<file path="src/rtl/bar_graph_pkg.sv">
// Shared constants and types for the bar-graph level meter renderer.
package bar_graph_pkg;

  // Screen geometry
  localparam int ScreenW   = 96;
  localparam int ScreenH   = 64;
  localparam int NumPixels = ScreenW * ScreenH;

  // Bar area origin, horizontal extent and vertical segment pitch
  localparam int BarX0     = 8;
  localparam int BarY0     = 8;
  localparam int BarExtent = 80;
  localparam int SegPitch  = 3;

  typedef enum logic [1:0] {
    BorderOff   = 2'b00,
    BorderThin  = 2'b01,
    BorderThick = 2'b10
  } border_e;

  typedef enum logic [1:0] {
    StTrack = 2'b00,
    StHold  = 2'b01,
    StDecay = 2'b10
  } peak_st_e;

  typedef struct packed {
    logic [15:0] bg;
    logic [15:0] fg;
    logic [15:0] red;
    logic [15:0] green;
    logic [15:0] yellow;
  } palette_t;

  function automatic palette_t palette_lookup(input logic [1:0] sel);
    palette_t p;
    case (sel)
      2'b00:   p = '{bg: 16'h0000, fg: 16'hFFFF, red: 16'hF800, green: 16'h07E0, yellow: 16'hFFE0};
      2'b01:   p = '{bg: 16'h0000, fg: 16'hFFFF, red: 16'hF800, green: 16'h001F, yellow: 16'hF81F};
      2'b10:   p = '{bg: 16'hFFFF, fg: 16'h0000, red: 16'h001F, green: 16'h07E0, yellow: 16'h07FF};
      default: p = '{bg: 16'hFFFF, fg: 16'h0000, red: 16'hF800, green: 16'h07E0, yellow: 16'hFFE0};
    endcase
    return p;
  endfunction

endpackage

</file>
<file path="src/rtl/peak_tracker.sv">
// Per-channel peak-hold marker: holds a new peak, then decays one segment at a time.
module peak_tracker
  import bar_graph_pkg::*;
#(
  parameter int unsigned SegW         = 5,
  parameter int unsigned HOLD_FRAMES  = 30,
  parameter int unsigned DECAY_FRAMES = 4
) (
  input  logic            CLOCK,
  input  logic            RESET,
  input  logic            frame_start,
  input  logic [SegW-1:0] level,
  output logic [SegW-1:0] peak
);

  localparam int unsigned HoldW = (HOLD_FRAMES > 0) ? $clog2(HOLD_FRAMES + 1) : 1;
  localparam int unsigned DcntW = (DECAY_FRAMES > 1) ? $clog2(DECAY_FRAMES) : 1;

  peak_st_e         state_q, state_d;
  logic [SegW-1:0]  peak_q, peak_d;
  logic [HoldW-1:0] hold_q, hold_d;
  logic [DcntW-1:0] dcnt_q, dcnt_d;

  // State register with asynchronous reset
  always_ff @(posedge CLOCK or posedge RESET) begin
    if (RESET) begin
      state_q <= StTrack;
      peak_q  <= '0;
      hold_q  <= '0;
      dcnt_q  <= '0;
    end else begin
      state_q <= state_d;
      peak_q  <= peak_d;
      hold_q  <= hold_d;
      dcnt_q  <= dcnt_d;
    end
  end

  // Next state: only frame_start advances the tracker
  always_comb begin
    state_d = state_q;
    peak_d  = peak_q;
    hold_d  = hold_q;
    dcnt_d  = dcnt_q;
    if (frame_start) begin
      if (level >= peak_q) begin
        // A new (or equal) peak restarts the hold from any state
        peak_d  = level;
        hold_d  = HoldW'(HOLD_FRAMES);
        state_d = (level == '0) ? StTrack : StHold;
      end else begin
        unique case (state_q)
          StHold: begin
            if (hold_q != '0) begin
              hold_d = hold_q - HoldW'(1);
            end else begin
              state_d = StDecay;
              dcnt_d  = DcntW'(DECAY_FRAMES - 1);
            end
          end
          StDecay: begin
            if (dcnt_q != '0) begin
              dcnt_d = dcnt_q - DcntW'(1);
            end else begin
              dcnt_d = DcntW'(DECAY_FRAMES - 1);
              // level < peak here, so peak-1 cannot underflow
              if (peak_q - SegW'(1) <= level) begin
                peak_d  = level;
                state_d = StTrack;
              end else begin
                peak_d = peak_q - SegW'(1);
              end
            end
          end
          default: peak_d = level;
        endcase
      end
    end
  end

  // Output: the registered peak
  always_comb begin
    peak = peak_q;
  end

endmodule

</file>
<file path="src/rtl/bar_graph_visualiser.sv">
// Multi-channel segmented level meter for a 96x64 RGB565 raster, 2-cycle pixel latency.
module bar_graph_visualiser
  import bar_graph_pkg::*;
#(
  parameter int unsigned NUM_CH       = 4,
  parameter int unsigned NUM_SEG      = 16,
  parameter int unsigned LEVEL_W      = 5,
  parameter int unsigned RED_FROM     = 11,
  parameter int unsigned YELLOW_FROM  = 5,
  parameter int unsigned HOLD_FRAMES  = 30,
  parameter int unsigned DECAY_FRAMES = 4
) (
  input  logic                      CLOCK,
  input  logic                      RESET,
  input  logic                      frame_start,
  input  logic [12:0]               pixel_index,
  input  logic [NUM_CH*LEVEL_W-1:0] level_in,
  input  logic [1:0]                border_mode,
  input  logic [1:0]                colour_mode,
  input  logic                      peak_en,
  output logic [15:0]               oled_data
);

  localparam int unsigned SegW  = $clog2(NUM_SEG + 1);
  localparam int unsigned ChW   = (NUM_CH > 1) ? $clog2(NUM_CH) : 1;
  localparam int          SlotW = BarExtent / int'(NUM_CH);

  if (NUM_SEG < 1 || NUM_SEG > 17) begin : g_bad_seg
    $error("NUM_SEG must be in 1..17");
  end
  if (NUM_CH < 1 || NUM_CH > 8) begin : g_bad_ch
    $error("NUM_CH must be in 1..8");
  end

  logic [SegW-1:0] level_clamped [NUM_CH];
  logic [SegW-1:0] shadow_q      [NUM_CH];
  logic [SegW-1:0] peak          [NUM_CH];

  // Clamp each incoming level to the number of segments
  always_comb begin
    for (int c = 0; c < int'(NUM_CH); c++) begin
      if (32'(level_in[c*LEVEL_W +: LEVEL_W]) > NUM_SEG) begin
        level_clamped[c] = SegW'(NUM_SEG);
      end else begin
        level_clamped[c] = SegW'(level_in[c*LEVEL_W +: LEVEL_W]);
      end
    end
  end

  // Shadow levels change only at frame start so a frame never tears
  always_ff @(posedge CLOCK or posedge RESET) begin
    if (RESET) begin
      for (int c = 0; c < int'(NUM_CH); c++) shadow_q[c] <= '0;
    end else if (frame_start) begin
      for (int c = 0; c < int'(NUM_CH); c++) shadow_q[c] <= level_clamped[c];
    end
  end

  for (genvar g = 0; g < int'(NUM_CH); g++) begin : g_peak
    peak_tracker #(
      .SegW         (SegW),
      .HOLD_FRAMES  (HOLD_FRAMES),
      .DECAY_FRAMES (DECAY_FRAMES)
    ) u_peak (
      .CLOCK       (CLOCK),
      .RESET       (RESET),
      .frame_start (frame_start),
      .level       (level_clamped[g]),
      .peak        (peak[g])
    );
  end

  logic [6:0] x_q, y_q;
  logic       valid_q;

  // Stage 1: split the raster index into coordinates
  always_ff @(posedge CLOCK or posedge RESET) begin
    if (RESET) begin
      x_q     <= '0;
      y_q     <= '0;
      valid_q <= 1'b0;
    end else begin
      x_q     <= 7'(pixel_index % 13'(ScreenW));
      y_q     <= 7'(pixel_index / 13'(ScreenW));
      valid_q <= pixel_index < 13'(NumPixels);
    end
  end

  int              xi, yi;
  logic            border_hit, seg_hit, col_hit;
  logic [SegW-1:0] seg_idx;
  logic [ChW-1:0]  ch_idx;

  // Geometry decode: border, segment row and bar column hits
  always_comb begin
    xi         = int'(x_q);
    yi         = int'(y_q);
    border_hit = 1'b0;
    if (border_mode[1]) begin
      border_hit = (xi < 3) || (yi < 3) || (xi > ScreenW - 4) || (yi > ScreenH - 4);
    end else if (border_mode == BorderThin) begin
      border_hit = (xi == 0) || (yi == 0) || (xi == ScreenW - 1) || (yi == ScreenH - 1);
    end
    seg_hit = 1'b0;
    seg_idx = '0;
    for (int k = 0; k < int'(NUM_SEG); k++) begin
      if (yi == BarY0 + SegPitch * k || yi == BarY0 + SegPitch * k + 1) begin
        seg_hit = 1'b1;
        seg_idx = SegW'(int'(NUM_SEG) - 1 - k);
      end
    end
    col_hit = 1'b0;
    ch_idx  = '0;
    for (int c = 0; c < int'(NUM_CH); c++) begin
      if (xi >= BarX0 + c * SlotW + 2 && xi <= BarX0 + c * SlotW + SlotW - 3) begin
        col_hit = 1'b1;
        ch_idx  = ChW'(c);
      end
    end
  end

  palette_t    pal;
  logic [15:0] colour;

  // Stage 2 colour select: bg < border < bar, peak marker over lit segments
  always_comb begin
    pal    = palette_lookup(colour_mode);
    colour = pal.bg;
    if (valid_q) begin
      if (border_hit) colour = pal.fg;
      if (seg_hit && col_hit) begin
        if (peak_en && peak[ch_idx] != '0 && seg_idx == peak[ch_idx] - SegW'(1)) begin
          colour = pal.fg;
        end else if (seg_idx < shadow_q[ch_idx]) begin
          if (32'(seg_idx) >= RED_FROM)         colour = pal.red;
          else if (32'(seg_idx) >= YELLOW_FROM) colour = pal.yellow;
          else                                  colour = pal.green;
        end else begin
          colour = pal.bg;
        end
      end
    end
  end

  // Output register
  always_ff @(posedge CLOCK or posedge RESET) begin
    if (RESET) oled_data <= '0;
    else       oled_data <= colour;
  end

endmodule

</file>
<file path="config.mk">
export PLATFORM = asap7
export DESIGN_NAME = bar_graph_visualiser
export DESIGN_NICKNAME = d
export VERILOG_FILES = /design/src/rtl/bar_graph_pkg.sv /design/src/rtl/peak_tracker.sv /design/src/rtl/bar_graph_visualiser.sv
export SDC_FILE = /design/constraint.sdc
export NUM_CORES = 1
export LEC_CHECK = 0
export ABC_AREA = 1
export BUFFER_PORTS_ARGS = -buffer_cell BUFx2_ASAP7_75t_R
export CORE_MARGIN = 2.5
export CORE_UTILIZATION = 55
export CORNER = WC
export DETAILED_ROUTE_END_ITERATION = 7
export GPL_TIMING_DRIVEN = 0
export PLACE_DENSITY = 0.8
export SETUP_SLACK_MARGIN = 50.0
export SYNTH_ARGS = -nofsm -noshare
export SYNTH_HDL_FRONTEND = slang
export SYNTH_SLANG_ARGS = --single-unit
</file>
<file path="constraint.sdc">
# times in ps, capacitances in fF
create_clock -name CLOCK -period 1990 [get_ports CLOCK]
set_input_delay 99.5 -clock CLOCK [delete_from_list [all_inputs] [get_ports CLOCK]]
set_output_delay 99.5 -clock CLOCK [all_outputs]
set_load 1 [all_outputs]
</file>
==> results, run 1 <==
- The run finished with clean final reports.
- The standard cell core area is 207 µm².
- In this run, CTS created clock tree buffers numbering 9.
- The highest ir drop seen on vdd is 575 µV.
- Once the clock tree was built, the resizer swapped 0 gates to a different size.
- The share of the synthesized area in compound gates (AO/OA/AOI/OAI) is 0.272.
- The number of global-route vias before repair is 7872.
- Dividing total power by cell area gives a power density of 1980 nW/µm².
- The total negative slack for setup checks is 0 ps.
- In this run, post-CTS hold repair placed 5 buffers.
- Compared with the post-synthesis result, the final layout area differs by 11.9%.
- Between clock sinks in the finished design, the worst skew comes to 7.59 ps.
- At the pin with the least slew margin, the transition time is 147 ps.
- The signal on the critical path passes through INVx1 -> OR3x1 -> OAI21x1 -> NOR2x2 -> BUFx6f -> BUFx12f -> NAND2x2 -> NAND2x1 -> AO21x1 -> NAND2x1 -> AOI21x1 -> INVx3 -> OAI21x1 -> NAND2x1 -> OAI21x1 -> NAND2x1 -> AOI21x1 -> OAI21x1.
- The global-route wire length before repair is 3660 µm.
- The max-slew violation total from the final report is 0.
- The count of vias placed by the detailed router is 8612.
- The post-detailed-route count of antenna-violating nets is 0.
- The die covers 383 µm².
- The final layout contains routed wiring with a total length of 2210 µm.
- The min-delay analysis places its worst path in the category input pin to flop.
- The number of hold violations in the final report is 0.
- The average wire per standard cell is 1.75 µm.
- The cell area after technology mapping is 117 µm².
- The die span in x is 19.6 µm.
- At the end of routability-driven placement, the weighted congestion stood at 0.563.
- The number of detailed-route iterations in the first pass is 4.
- The largest incremental delay on the critical path is 136 ps.
- Clock latency on the worst-skew pair, taken at its later pin, is 99 ps.
- In this run the number of H-tree levels came out at 3.
- The share of synthesized flip-flops with an asynchronous set or reset is 1.00.
- The number of post-CTS setup repair buffers is 0.
- For this run, the top clock speed supported by timing is 1290 MHz.
- STA puts the critical path data required time at 2057 ps.
- At the worst endpoint, the arrival time is 841 ps.
- Of the synthesized area, sequential elements account for 0.306.
- The maximum number of pins on one net before global-route repair is 39.
- The leakage power summed over all cells is 1200 nW.
- The most common library cell in the layout ignoring fill and taps is INVx1_ASAP7_75t_R.
- The critical path is of the flop to flop type.
- The critical path starts at x_q[6]$_DFF_PP0_.
- On the final layout, the worst hold slack is 20.3 ps.
- Of the total synthesized cell area, the portion taken by XOR and XNOR cells is 0.0221.
- After synthesis, the netlist uses 40 different library cells.
- Synthesis produced a netlist whose cell count is 990.
- The dominant combinational cell family by area after synthesis is simple AND/OR/NAND/NOR gates.
- The final HPWL from detailed placement is 1820 µm.
- The number of endpoints failing setup at the final stage is 0.
- The minimum clock period is 774 ps.
- The final clock period utilization by the worst path is 0.389.
- Setup repair after global routing left no endpoint under its margin.
- The initial standard-cell utilization of the core is 0.563.
- The flip-flop and latch count after synthesis is 94.
- The mean instance size in the synthesized netlist is 0.118 µm².
- STA classifies the critical path endpoint as a flop.
- Prior to clock tree synthesis, the placed netlist has a worst setup slack of 1230 ps.
- The launch point of the worst hold path is pixel_index[2].
- After the first detailed-routing iteration, the DRC count stood at 184.
- In this run the critical register-to-register path is launched from x_q[6]$_DFF_PP0_.
- Of all nets on the critical path, the largest fanout is 10.
- In this run the tightest slew margin relative to its limit is 0.541.
- For this run, design rule violations remaining after detail routing come to 0.
- Setup slack on the critical path of the routed design comes to 1216 ps.
- The buffer cell driving the clock tree root is BUFx4_ASAP7_75t_R.
- Counting every sink on the clock net gives 94.
- The floorplan has 53 rows.
- Of the cells placed in the final design, the portion with a size suffix greater than 1 is 0.196.
- The die span in y is 19.6 µm.
- The warning count from the yosys run is 1.
- Fill cells in the final layout number 1202.
- For this run, the post-layout net count is 1195.
- Counting along the longest clock path gives a buffer depth of 2.
- Global routing finished with a remaining overflow of 0.
- The adder-cell share of the synthesized area is 0.
- The setup slack of the worst register-to-register path is 1216 ps.
- The all-layer global routing usage is 0.0700.
- The startpoint kind of the worst setup timing path is a flop.
- Of the total synthesized cell area, the portion taken by AND, OR, NAND and NOR gates is 0.295.
- The antenna diode count is 0.
- The count of maximum capacitance violations is 0.
- For this design the top-level I/O count stands at 57.
- The port buffer count is 53.
- The top cell types in the final layout, fill and taps aside, are INVx1_ASAP7_75t_R, AO21x1_ASAP7_75t_R, NAND2x1_ASAP7_75t_R, DFFASRHQNx1_ASAP7_75t_R, TIEHIx1_ASAP7_75t_R.
- After clock tree synthesis, the clock-pin slew on the worst setup and hold paths is 43 ps.
- TritonCTS built the clock tree.
- The largest individual stage delay along the critical path comes from the cell DFFASRHQNx1_ASAP7_75t_R.
- After detailed routing, the number of vias per cell comes to 6.81.
- The most instantiated flip-flop cell in the synthesis netlist is DFFASRHQNx1_ASAP7_75t_R.
-- routing by layer --
metal / vias up / global-route usage / wire (µm)
M1: 3458 / - / -
M2: 4653 / 0.170 / 889
M3: 443 / 0.135 / 1050
M4: 58 / 0.0175 / 200
M5: 0 / 0.0184 / 70
M6: 0 / 0 / 0
M7: - / 0 / 0
-- critical path, delay by kind of cell (launching register included) --
kind / cells / cell delay [ps]
AO/OA/AOI/OAI: 7 / 204
flip-flops: 1 / 136
buffers and inverters: 4 / 173
AND/OR/NAND/NOR: 7 / 220
-- stage by stage --
| stage | utilization | total power [mW] | instances | cell area [µm²] |
|---|---|---|---|---|
| after floorplan | - | 0.215 | 1083 | 121 |
| after global placement | 0.616 | 0.233 | 1242 | 128 |
| after detailed placement | 0.620 | 0.235 | 1244 | 128 |
| after CTS | 0.630 | 0.259 | 1264 | 130 |
| after global routing | 0.630 | 0.271 | 1264 | 130 |
| final | 0.630 | 0.259 | 1264 | 130 |
-- cells in the mapped netlist (3+ instances only) --
cell type	n	area [µm²]
AOI22x1_ASAP7_75t_R	7	1.02
OAI21x1_ASAP7_75t_R	69	8.05
OA22x2_ASAP7_75t_R	3	0.437
AND4x1_ASAP7_75t_R	3	0.306
AO221x1_ASAP7_75t_R	3	0.437
NAND2x2_ASAP7_75t_R	9	1.31
AO32x1_ASAP7_75t_R	5	0.583
XOR2x2_ASAP7_75t_R	15	2.41
BUFx4f_ASAP7_75t_R	3	0.350
AOI21x1_ASAP7_75t_R	39	4.55
BUFx6f_ASAP7_75t_R	5	0.729
AND3x1_ASAP7_75t_R	57	4.99
NOR3x1_ASAP7_75t_R	11	1.76
OAI22x1_ASAP7_75t_R	6	0.875
AOI211x1_ASAP7_75t_R	4	0.700
AND2x2_ASAP7_75t_R	30	2.62
AO22x1_ASAP7_75t_R	10	1.31
DFFASRHQNx1_ASAP7_75t_R	94	35.6
OA211x2_ASAP7_75t_R	7	0.816
INVx1_ASAP7_75t_R	181	7.92
NAND2x1_ASAP7_75t_R	100	8.75
OR2x2_ASAP7_75t_R	3	0.262
AND5x1_ASAP7_75t_R	5	0.583
NAND3x1_ASAP7_75t_R	15	2.41
NOR2x2_ASAP7_75t_R	8	1.17
OA21x2_ASAP7_75t_R	29	2.96
AO21x1_ASAP7_75t_R	109	9.54
BUFx2_ASAP7_75t_R	29	2.11
NOR2x1_ASAP7_75t_R	91	7.96
OR3x1_ASAP7_75t_R	24	2.10
-- flip-flops by register name, summed over array words and instances (netlist names) --
signal                 cells
g_peak.u_peak.dcnt_q       8
g_peak.u_peak.hold_q      20
g_peak.u_peak.peak        20
g_peak.u_peak.state_q      8
oled_data                  3
shadow_q                  20
valid_q                    1
x_q                        7
y_q                        7
-- final cells by class --
class / count / area (µm²) / share of cell area
Tie cell: 94 / 4.11 / 0.0315
Tap cell: 106 / 3.09 / 0.0237
Buffer: 41 / 3.89 / 0.0298
Clock buffer: 11 / 1.20 / 0.00916
Clock inverter: 4 / 0.569 / 0.00436
Inverter: 187 / 8.41 / 0.0645
Multi-Input combinational cell: 667 / 68.7 / 0.526
Sequential cell: 94 / 35.6 / 0.273
Timing Repair Buffer: 60 / 4.87 / 0.0373
-- power by group --
part | internal [mW] | switching (mW)
Combinational | 0.0719 | 0.0913
Clock | 0.00930 | 0.0150
Sequential | 0.0567 | 0.0133
-- kinds of logic (layout without fill, tap and decap cells) --
group,after synthesis,in the layout
DFF,94,94
xor gates and xnor gates,16,16
other,1,94
buffers and inverters,228,303
AOI/OAI and AO/OA,293,293
and+or+nand+nor,358,358
-- worst paths after layout --
kind / endpoint / cells past startpoint
max in group asynchronous: g_peak[2].u_peak.state_q[0]$_DFFE_PP0P_ / 3
min: x_q[2]$_DFF_PP0_ / 2
max: oled_data[14]$_DFF_PP0_ / 18
min in group asynchronous: g_peak[0].u_peak.hold_q[4]$_DFFE_PP0P_ / 2
max reg2reg: oled_data[14]$_DFF_PP0_ / 18
min reg2reg: g_peak[3].u_peak.hold_q[3]$_DFFE_PP0P_ / 1
(Power assumes the default switching activity.)
==> inputs of run 2 (changes only) <==
Settings changed: ABC_AREA 1 to 0, PLACE_DENSITY 0.8 to 0.83.
Clock period 1990 ps to 710 ps, I/O delays scaled along.
==> run 2 against run 1 <==
  * Global-route usage up 0.29 points
  * Largest power group unchanged
  * Non-clock buffer count is 103 higher
  * Area after synthesis grew 0.21%
  * Largest cell class unchanged
  * First-iteration DRC count up 17%
==> results, run 2 <==
- TritonCTS built the clock tree.
- The area share of xor/xnor cells in the synthesized design came to 0.0440 (+0.0219).
- The count of placed standard cells in the final layout, fillers left out is 1262 (-0.16%).
- The share of the synthesized area in compound gates (AO/OA/AOI/OAI) is 0.293 (+0.0210).
- The buffer and inverter count on the worst path is 3 (-1).
- The number of standard cells after synthesis is 921 (-7.0%).
- The largest total area in the synthesized netlist belongs to DFFASRHQNx1_ASAP7_75t_R.
- The detailed-route wire length was 2450 µm (+11%).
- The final clock skew is 9.79 ps (+2.20 ps).
- The number of detailed-route iterations in the first pass came to 4 (unchanged).
- The worst setup path category is flop to flop.
- The family with the most delay on the worst path is simple AND/OR/NAND/NOR gates.
- The highest attainable clock frequency was 1470 MHz (+14%).
- The final HPWL from detailed placement was 1810 µm (-0.12%).
- The vias per cell is 7.51 (+10%).
- The sequential area share after synthesis came to 0.305 (-0.000648).
- The post-layout worst setup margin came to 30.1 ps (-1186 ps).
- The number of clock sinks seen by CTS was 94 (unchanged).
- The buffer cell driving the clock tree root is BUFx4_ASAP7_75t_R.
- The global-route wire length before repair is 3850 µm (+5.0%).
- The number of hold violations in the final report was 0 (unchanged).
- The max-slew violation total from the final report is 0 (unchanged).
- The warning count from the yosys run came to 1 (unchanged).
- The most instantiated library cell after synthesis is DFFASRHQNx1_ASAP7_75t_R.
- The count of vias placed by the detailed router came to 9475 (+10%).
- The latest clock arrival within the worst-skew pair is 101 ps (+3 ps).
- The flow ran to the end, and the final reports show no timing, DRC or antenna violations.
- The total negative slack for setup checks is 0 ps (unchanged).
- The highest ir drop seen on vdd came to 1990 µV (+250%).
- The power density relative to cell area is 4730 nW/µm² (+140%).
- The adder-cell share of the synthesized area is 0.0146 (+0.0146).
- The minimum clock period is 680 ps (-94.1 ps).
- The mean instance size in the synthesized netlist is 0.127 µm² (+7.7%).
- The die span in y is 19.6 µm (about the same).
- The overflow left after global routing is 0 (unchanged).
- The routability-driven placement congestion ratio was 0.561 (-0.39%).
- The synthesis-to-finish area growth is 16.8%.
- The maximum number of pins on one net before global-route repair is 36 (-7.7%).
- The cell with the largest stage delay on the worst path is DFFASRHQNx1_ASAP7_75t_R.
- The initial standard-cell utilization of the core came to 0.562 (-0.000901).
- The worst hold path begins at level_in[5].
- The die span in x is 19.6 µm (about the same).
- The number of global-route vias before repair was 8107 (+3.0%).
- The largest incremental delay on the critical path is 100 ps (-36 ps).
- The tightest min-delay check is of the input pin to flop type.
- The worst setup path is captured at a flop.
- The number of nets in the layout is 1192 (-0.25%).
- The data arrival time of the critical path is 774 ps (-67 ps).
- Leaving out fill and tap cells, the most frequent cells in the layout are BUFx2_ASAP7_75t_R, DFFASRHQNx1_ASAP7_75t_R, TIEHIx1_ASAP7_75t_R, AO21x1_ASAP7_75t_R, INVx1_ASAP7_75t_R.
- Setup repair after global routing could not meet its margin everywhere.
- The flip-flop and latch count after synthesis was 94 (unchanged).
- The worst slew margin relative to its limit is 0.601 (+0.0597).
- The maximum root-to-sink buffer count is 2 (unchanged).
- The count of standard-cell rows is 53 (unchanged).
- The measured slew at the worst slew-check pin is 128 ps (-19.1 ps).
- After synthesis, the largest family of logic cells by area is compound AO/OA/AOI/OAI gates.
- The pre-CTS setup slack came to 18.0 ps (-1212 ps).
- The number of buffers inserted during clock tree synthesis is 9 (unchanged).
- The antenna diode count is 0 (unchanged).
- STA classifies the critical path startpoint as a flop.
- The final clock period utilization by the worst path is 0.958 (+0.569).
- The standard cell core area is 208 µm² (+0.37%).
- The portion of synthesized cell area occupied by the leading cell type is 0.305 (-0.000648).
- The final non-filler cell area is 137 µm² (+4.7%).
- The cell area after technology mapping is 117 µm² (+0.21%).
- The all-layer global routing usage is 0.0729 (+0.00288).
- The instance area after placement is 128 µm² (about the same).
- The area of the die is 383 µm² (+0.16%).
- The signal on the critical path passes through BUFx3 -> OR3x1 -> AND3x1 -> OA21x2 -> BUFx2 -> OR4x1 -> AND3x1 -> MAJx2 -> AO32x1 -> BUFx3 -> OR4x2 -> AO21x1 -> AO31x2.
- The most used flip-flop cell after synthesis is DFFASRHQNx1_ASAP7_75t_R.
- The endpoint required time on the critical path is 804 ps (-1253 ps).
- The origin of the critical flop-to-flop path is x_q[2]$_DFF_PP0_.
- The average wire per standard cell is 1.94 µm (+11%).
- The fraction of the mapped netlist area in simple logic gates is 0.259 (-0.0362).
- The total number of H-tree levels is 3 (unchanged).
- The number of placed instances with taps included came to 1172 (-5.8%).
- The final core utilization is 0.657 (+0.0269).
- In this run the worst setup path begins at x_q[2]$_DFF_PP0_.
- The port buffer count is 50 (-5.7%).
- The post-detailed-route count of antenna-violating nets is 0 (unchanged).
- The share of synthesized flip-flops with an asynchronous set or reset is 1.00 (unchanged).
- The commonest cells after synthesis are DFFASRHQNx1_ASAP7_75t_R, AO21x1_ASAP7_75t_R, INVx1_ASAP7_75t_R.
- The DRC violation count after routing is 0 (unchanged).
- The count of different cell masters after synthesis was 46 (+15%).
- Yosys attributes the largest share of cell area to DFFASRHQNx1_ASAP7_75t_R, AO21x1_ASAP7_75t_R, NAND2x1_ASAP7_75t_R.
- The fraction of layout instances using a drive strength above 1 was 0.383 (+0.187).
- The number of endpoints failing setup at the final stage came to 0 (unchanged).
- The number of primary I/O pins is 57 (unchanged).
- The most common library cell in the layout ignoring fill and taps is BUFx2_ASAP7_75t_R.
- The initial detailed-routing violation count is 215 (+17%).
- The clock-pin slew on the worst setup and hold paths is 44 ps (about the same).
- The maximum fanout along the worst path is 6 (-4).
- The count of maximum capacitance violations is 0 (unchanged).
- The leakage power summed over all cells is 1370 nW (+14%).
-- run 2: path summary, 6_finish.rpt --
path | end | cells past startpoint | slack, ps
hold reg to reg | g_peak[3].u_peak.hold_q[4]$_DFFE_PP0P_ | 1 | 83
max in group asynchronous | g_peak[1].u_peak.peak[1]$_DFFE_PP0P_ | 6 | 539
setup / recovery | oled_data[14]$_DFF_PP0_ | 13 | 30
setup reg to reg | oled_data[14]$_DFF_PP0_ | 13 | 30
hold / removal | shadow_q[10]$_DFFE_PP0P_ | 3 | 5
min in group asynchronous | g_peak[0].u_peak.state_q[0]$_DFFE_PP0P_ | 4 | 8
-- run 2: metrics by stage --
step / power [mW] / hold slack (ps)
floorplan: 0.514 / 16.6
global placement: 0.554 / 42.4
detailed placement: 0.559 / 42.5
CTS: 0.640 / 0.0425
global route: 0.669 / 1.34
finish: 0.646 / 5.29
-- run 2: worst reg2reg max path: cells and delay by family, from the launching register on --
| kind | cells | stage delay (ps) |
|---|---|---|
| flops | 1 | 100 |
| simple gates | 5 | 235 |
| fa+ha+maj | 1 | 45 |
| buf+inv | 3 | 121 |
| compound gates | 4 | 176 |
-- run 2: final cells by class --
class                   instances  area, µm²
plain buffers                  78       6.46
clock inverters                 5      0.977
multi-input cells             667       71.4
fillers                      1086       71.3
tie cells                      94       4.11
well taps                     106       3.09
flip-flops and latches         94       35.6
inverters                      81       3.60
repair buffers                126       9.93
clock buffers                  11       1.30
-- run 2: what timing repair did --
| item | CTS | global route |
|---|---|---|
| gates cloned | 2 | 1 |
| pin swaps | 11 | 19 |
| hold buffers | 40 | 3 |
| hold endpoints to repair | 61 | 3 |
| resized for setup | 4 | 5 |
| endpoints found under the setup margin | 4 | 4 |
| setup buffers | 20 | 8 |
-- run 2: kinds of logic after synthesis --
kind of cell	count (synthesis)
AO/OA/AOI/OAI	297
XOR/XNOR	32
other	1
adder cells (fa/ha/maj)	13
buffers and inverters	159
flip-flops	94
AND/OR/NAND/NOR	325
-- run 2: where the power goes --
group          internal [mW]  switching, mW  leakage (nW)  total [mW]
registers              0.152         0.0307           233       0.183
clock network         0.0305         0.0454          32.2      0.0758
logic                  0.196          0.190          1100       0.387
total                  0.378          0.266          1370       0.646
-- run 2: metal layers --
| layer | global-route usage | wire, µm | vias up |
|---|---|---|---|
| M5 | 0.0152 | 50 | 0 |
| M1 | - | - | 3648 |
| M3 | 0.150 | 1240 | 571 |
| M7 | 0 | 0 | - |
| M6 | 0 | 0 | 0 |
| M2 | 0.172 | 918 | 5218 |
| M4 | 0.0150 | 234 | 38 |
==> inputs of run 3 (changes only) <==
Settings changed: CTS_CLUSTER_SIZE set to 24, PLACE_DENSITY 0.83 to 0.8.
Clock period 710 ps to 660 ps, I/O delays scaled along.
==> run 3 against run 2 <==
  * Fmax is 2.6% higher
  * Flip-flop and latch count did not move
  * Sequential power increased by 8%
  * The flow now finishes with violations (negative hold slack, negative setup slack)
  * Largest cell class unchanged
==> results, run 3 (same netlist as run 2, synthesis figures left out) <==
- The all-layer global routing usage is 0.0737 (+0.000866).
- The measured slew at the worst slew-check pin was 124 ps (-3.56 ps).
- The largest individual stage delay along the critical path comes from the cell DFFASRHQNx1_ASAP7_75t_R.
- The initial detailed-routing violation count came to 262 (+22%).
- The overall power of the completed layout is 0.708 mW (+9.7%).
- The number of hold violations in the final report is 2 (+2).
- The most frequent cell on the critical path is AO31x2_ASAP7_75t_R.
- The maximum fanout along the worst path is 8 (+2).
- The number of cells on the worst reg-to-reg path was 12 (-1).
- The data arrival time of the critical path is 732 ps (-42 ps).
- By startpoint and endpoint, the worst setup path is classified as flop to flop.
- The type of destination of the critical path is a flop.
- The largest incremental delay on the critical path is 100 ps (about the same).
- The signal on the critical path passes through BUFx6f -> OR3x1 -> AND3x2 -> OA21x2 -> BUFx3 -> OR4x1 -> AO31x2 -> MAJx2 -> AO32x1 -> OR5x1 -> NAND3x1 -> AO31x2.
- The maximum root-to-sink buffer count is 2 (unchanged).
- The power density relative to cell area came to 5140 nW/µm² (+8.8%).
- The count of maximum capacitance violations was 0 (unchanged).
- The count of placed standard cells in the final layout, fillers left out is 1269 (+0.55%).
- The final clock skew is 8.43 ps (-1.36 ps).
- The run finished, with violations left.
- The origin of the critical flop-to-flop path is x_q[3]$_DFF_PP0_.
- The buffer cell driving the clock tree root is BUFx4_ASAP7_75t_R.
- The vias per cell is 7.46 (-0.58%).
- The post-detailed-route count of antenna-violating nets is 0 (unchanged).
- The total number of H-tree levels is 3 (unchanged).
- The routability-driven placement congestion ratio is 0.574 (+2.3%).
- The count of standard-cell rows is 53 (unchanged).
- The number of detailed-route iterations in the first pass is 4 (unchanged).
- TritonCTS built the clock tree.
- In this run the most critical hold path is launched from colour_mode[1].
- The tightest min-delay check is of the input pin to flop type.
- The final HPWL from detailed placement is 1810 µm (-0.48%).
- Leaving out fill and tap cells, the most frequent cell in the layout is BUFx2_ASAP7_75t_R.
- The leakage power summed over all cells was 1400 nW (+2.7%).
- The count of vias placed by the detailed router is 9472 (-0.032%).
- The fraction of layout instances using a drive strength above 1 was 0.391 (+0.00801).
- The antenna diode count is 0 (unchanged).
- The final non-filler cell area is 138 µm² (+0.91%).
- The port buffer count is 50 (unchanged).
- The maximum number of pins on one net before global-route repair is 41 (+14%).
- The die span in y came to 19.6 µm (unchanged).
- The clock-pin slew on the worst setup and hold paths is 43 ps (about the same).
- The area of the die was 383 µm² (unchanged).
- The instance area after placement is 128 µm² (about the same).
- The library cells used most frequently in the layout, excluding fill and tap cells, are BUFx2_ASAP7_75t_R, DFFASRHQNx1_ASAP7_75t_R, TIEHIx1_ASAP7_75t_R, AO21x1_ASAP7_75t_R, INVx1_ASAP7_75t_R.
- The number of buffers inserted during clock tree synthesis came to 9 (unchanged).
- The number of clock sinks seen by CTS is 94 (unchanged).
- The global-route wire length before repair is 3890 µm (+1.2%).
- The worst slew margin relative to its limit is 0.612 (+0.0111).
- The detailed-route wire length is 2440 µm (-0.12%).
- The latest clock arrival within the worst-skew pair came to 100 ps (about the same).
- The path with the worst hold slack has its endpoint at oled_data[10]$_DFF_PP0_.
- The worst register-to-register path ends at oled_data[4]$_DFF_PP0_.
- The highest attainable clock frequency was 1510 MHz (+2.6%).
- The synthesis-to-finish area growth is 17.9%.
- The die span in x was 19.6 µm (unchanged).
- The startpoint kind of the worst setup timing path is a flop.
- The checks that failed: negative hold slack, negative setup slack.
- The average wire per standard cell was 1.93 µm (-0.67%).
- The minimum hold slack was -20.0 ps (-25.3 ps).
- The worst hold path cell count is 3 (unchanged).
- The number of global-route vias before repair is 8240 (+1.6%).
- The setup slack of the worst register-to-register path came to -3 ps (-33 ps).
- The max-slew violation total from the final report was 0 (unchanged).
- The highest ir drop seen on vdd was 2370 µV (+19%).
- The number of primary I/O pins is 57 (unchanged).
- The endpoint required time on the critical path was 729 ps (-75 ps).
- The number of placed instances with taps included came to 1172 (unchanged).
- The final clock period utilization by the worst path was 1.00 (+0.0463).
- Setup repair after global routing could not meet its margin everywhere.
- The number of endpoints failing setup at the final stage is 1 (+1).
- The post-layout worst setup margin is -2.59 ps (-32.6 ps).
- The minimum clock period was 663 ps (-17.4 ps).
- The number of nets in the layout was 1199 (+0.59%).
- The overflow left after global routing is 0 (unchanged).
- The initial standard-cell utilization of the core came to 0.562 (unchanged).
- The fill cell total of the finished layout is 1125 (+3.6%).
- The DRC violation count after routing was 0 (unchanged).
- The standard cell core area is 208 µm² (unchanged).
## run 3: power breakdown
part           switching, mW  leakage, nW  internal (mW)
clock                 0.0488         33.4         0.0338
sequential            0.0331          233          0.163
combinational          0.207         1140          0.221
total                  0.289         1400          0.418
## run 3: through the flow
| step | hold slack [ps] | util | setup TNS (ps) | setup WS (ps) |
|---|---|---|---|---|
| floorplan | 14.1 | - | 0 | 21.4 |
| global placement | 39.9 | 0.615 | -52.7 | -20.9 |
| detailed placement | 40.1 | 0.618 | -66.7 | -26.1 |
| CTS | -22.1 | 0.655 | -5.38 | -3.41 |
| global route | -24.1 | 0.663 | -58.2 | -20.6 |
| finish | -20.0 | 0.663 | -2.59 | -2.59 |
## run 3: final cells by class
cell class	instances	area (µm²)	share of cell area
clock inverters	5	0.773	0.00561
plain buffers	78	6.95	0.0505
multi-input cells	667	71.6	0.520
well taps	106	3.09	0.0224
clock buffers	11	1.33	0.00963
inverters	81	3.60	0.0261
flip-flops and latches	94	35.6	0.259
repair buffers	133	10.7	0.0776
tie cells	94	4.11	0.0298
## run 3: timing repair
| item | in CTS | in global routing |
|---|---|---|
| gates cloned | 1 | 1 |
| gates resized for setup | 13 | 12 |
| hold buffers | 47 | 1 |
| setup buffers | 19 | 12 |
| endpoints found under the setup margin | 6 | 9 |
| hold endpoints to repair | 88 | 3 |
| pin swaps | 11 | 15 |
## run 3: worst max-delay path: cells and delay by family (launching register included)
family          cells  cell delay (ps)
compound gates      4              176
fa+ha+maj           1               46
buf+inv             2               74
flops               1              100
simple gates        5              237
## run 3: how the worst max path moves through the flow
stage                                 from                       to  slack (ps)  cells after the start
after floorplan           x_q[2]$_DFF_PP0_  oled_data[10]$_DFF_PP0_          21                     11
after global placement    x_q[2]$_DFF_PP0_  oled_data[10]$_DFF_PP0_         -21                     11
after detailed placement  x_q[2]$_DFF_PP0_  oled_data[10]$_DFF_PP0_         -26                     11
after CTS                 x_q[2]$_DFF_PP0_   oled_data[4]$_DFF_PP0_          -3                     12
after global routing      x_q[1]$_DFF_PP0_   oled_data[4]$_DFF_PP0_         -21                     12
final                     x_q[3]$_DFF_PP0_   oled_data[4]$_DFF_PP0_          -3                     12
## run 3: per-layer routing
layer	routed length [µm]	global-route usage	up-vias
M1	-	-	3661
M2	954	0.180	5207
M3	1200	0.148	562
M4	231	0.0126	42
M5	56	0.0176	0
M6	0	0	0
M7	0	0	-
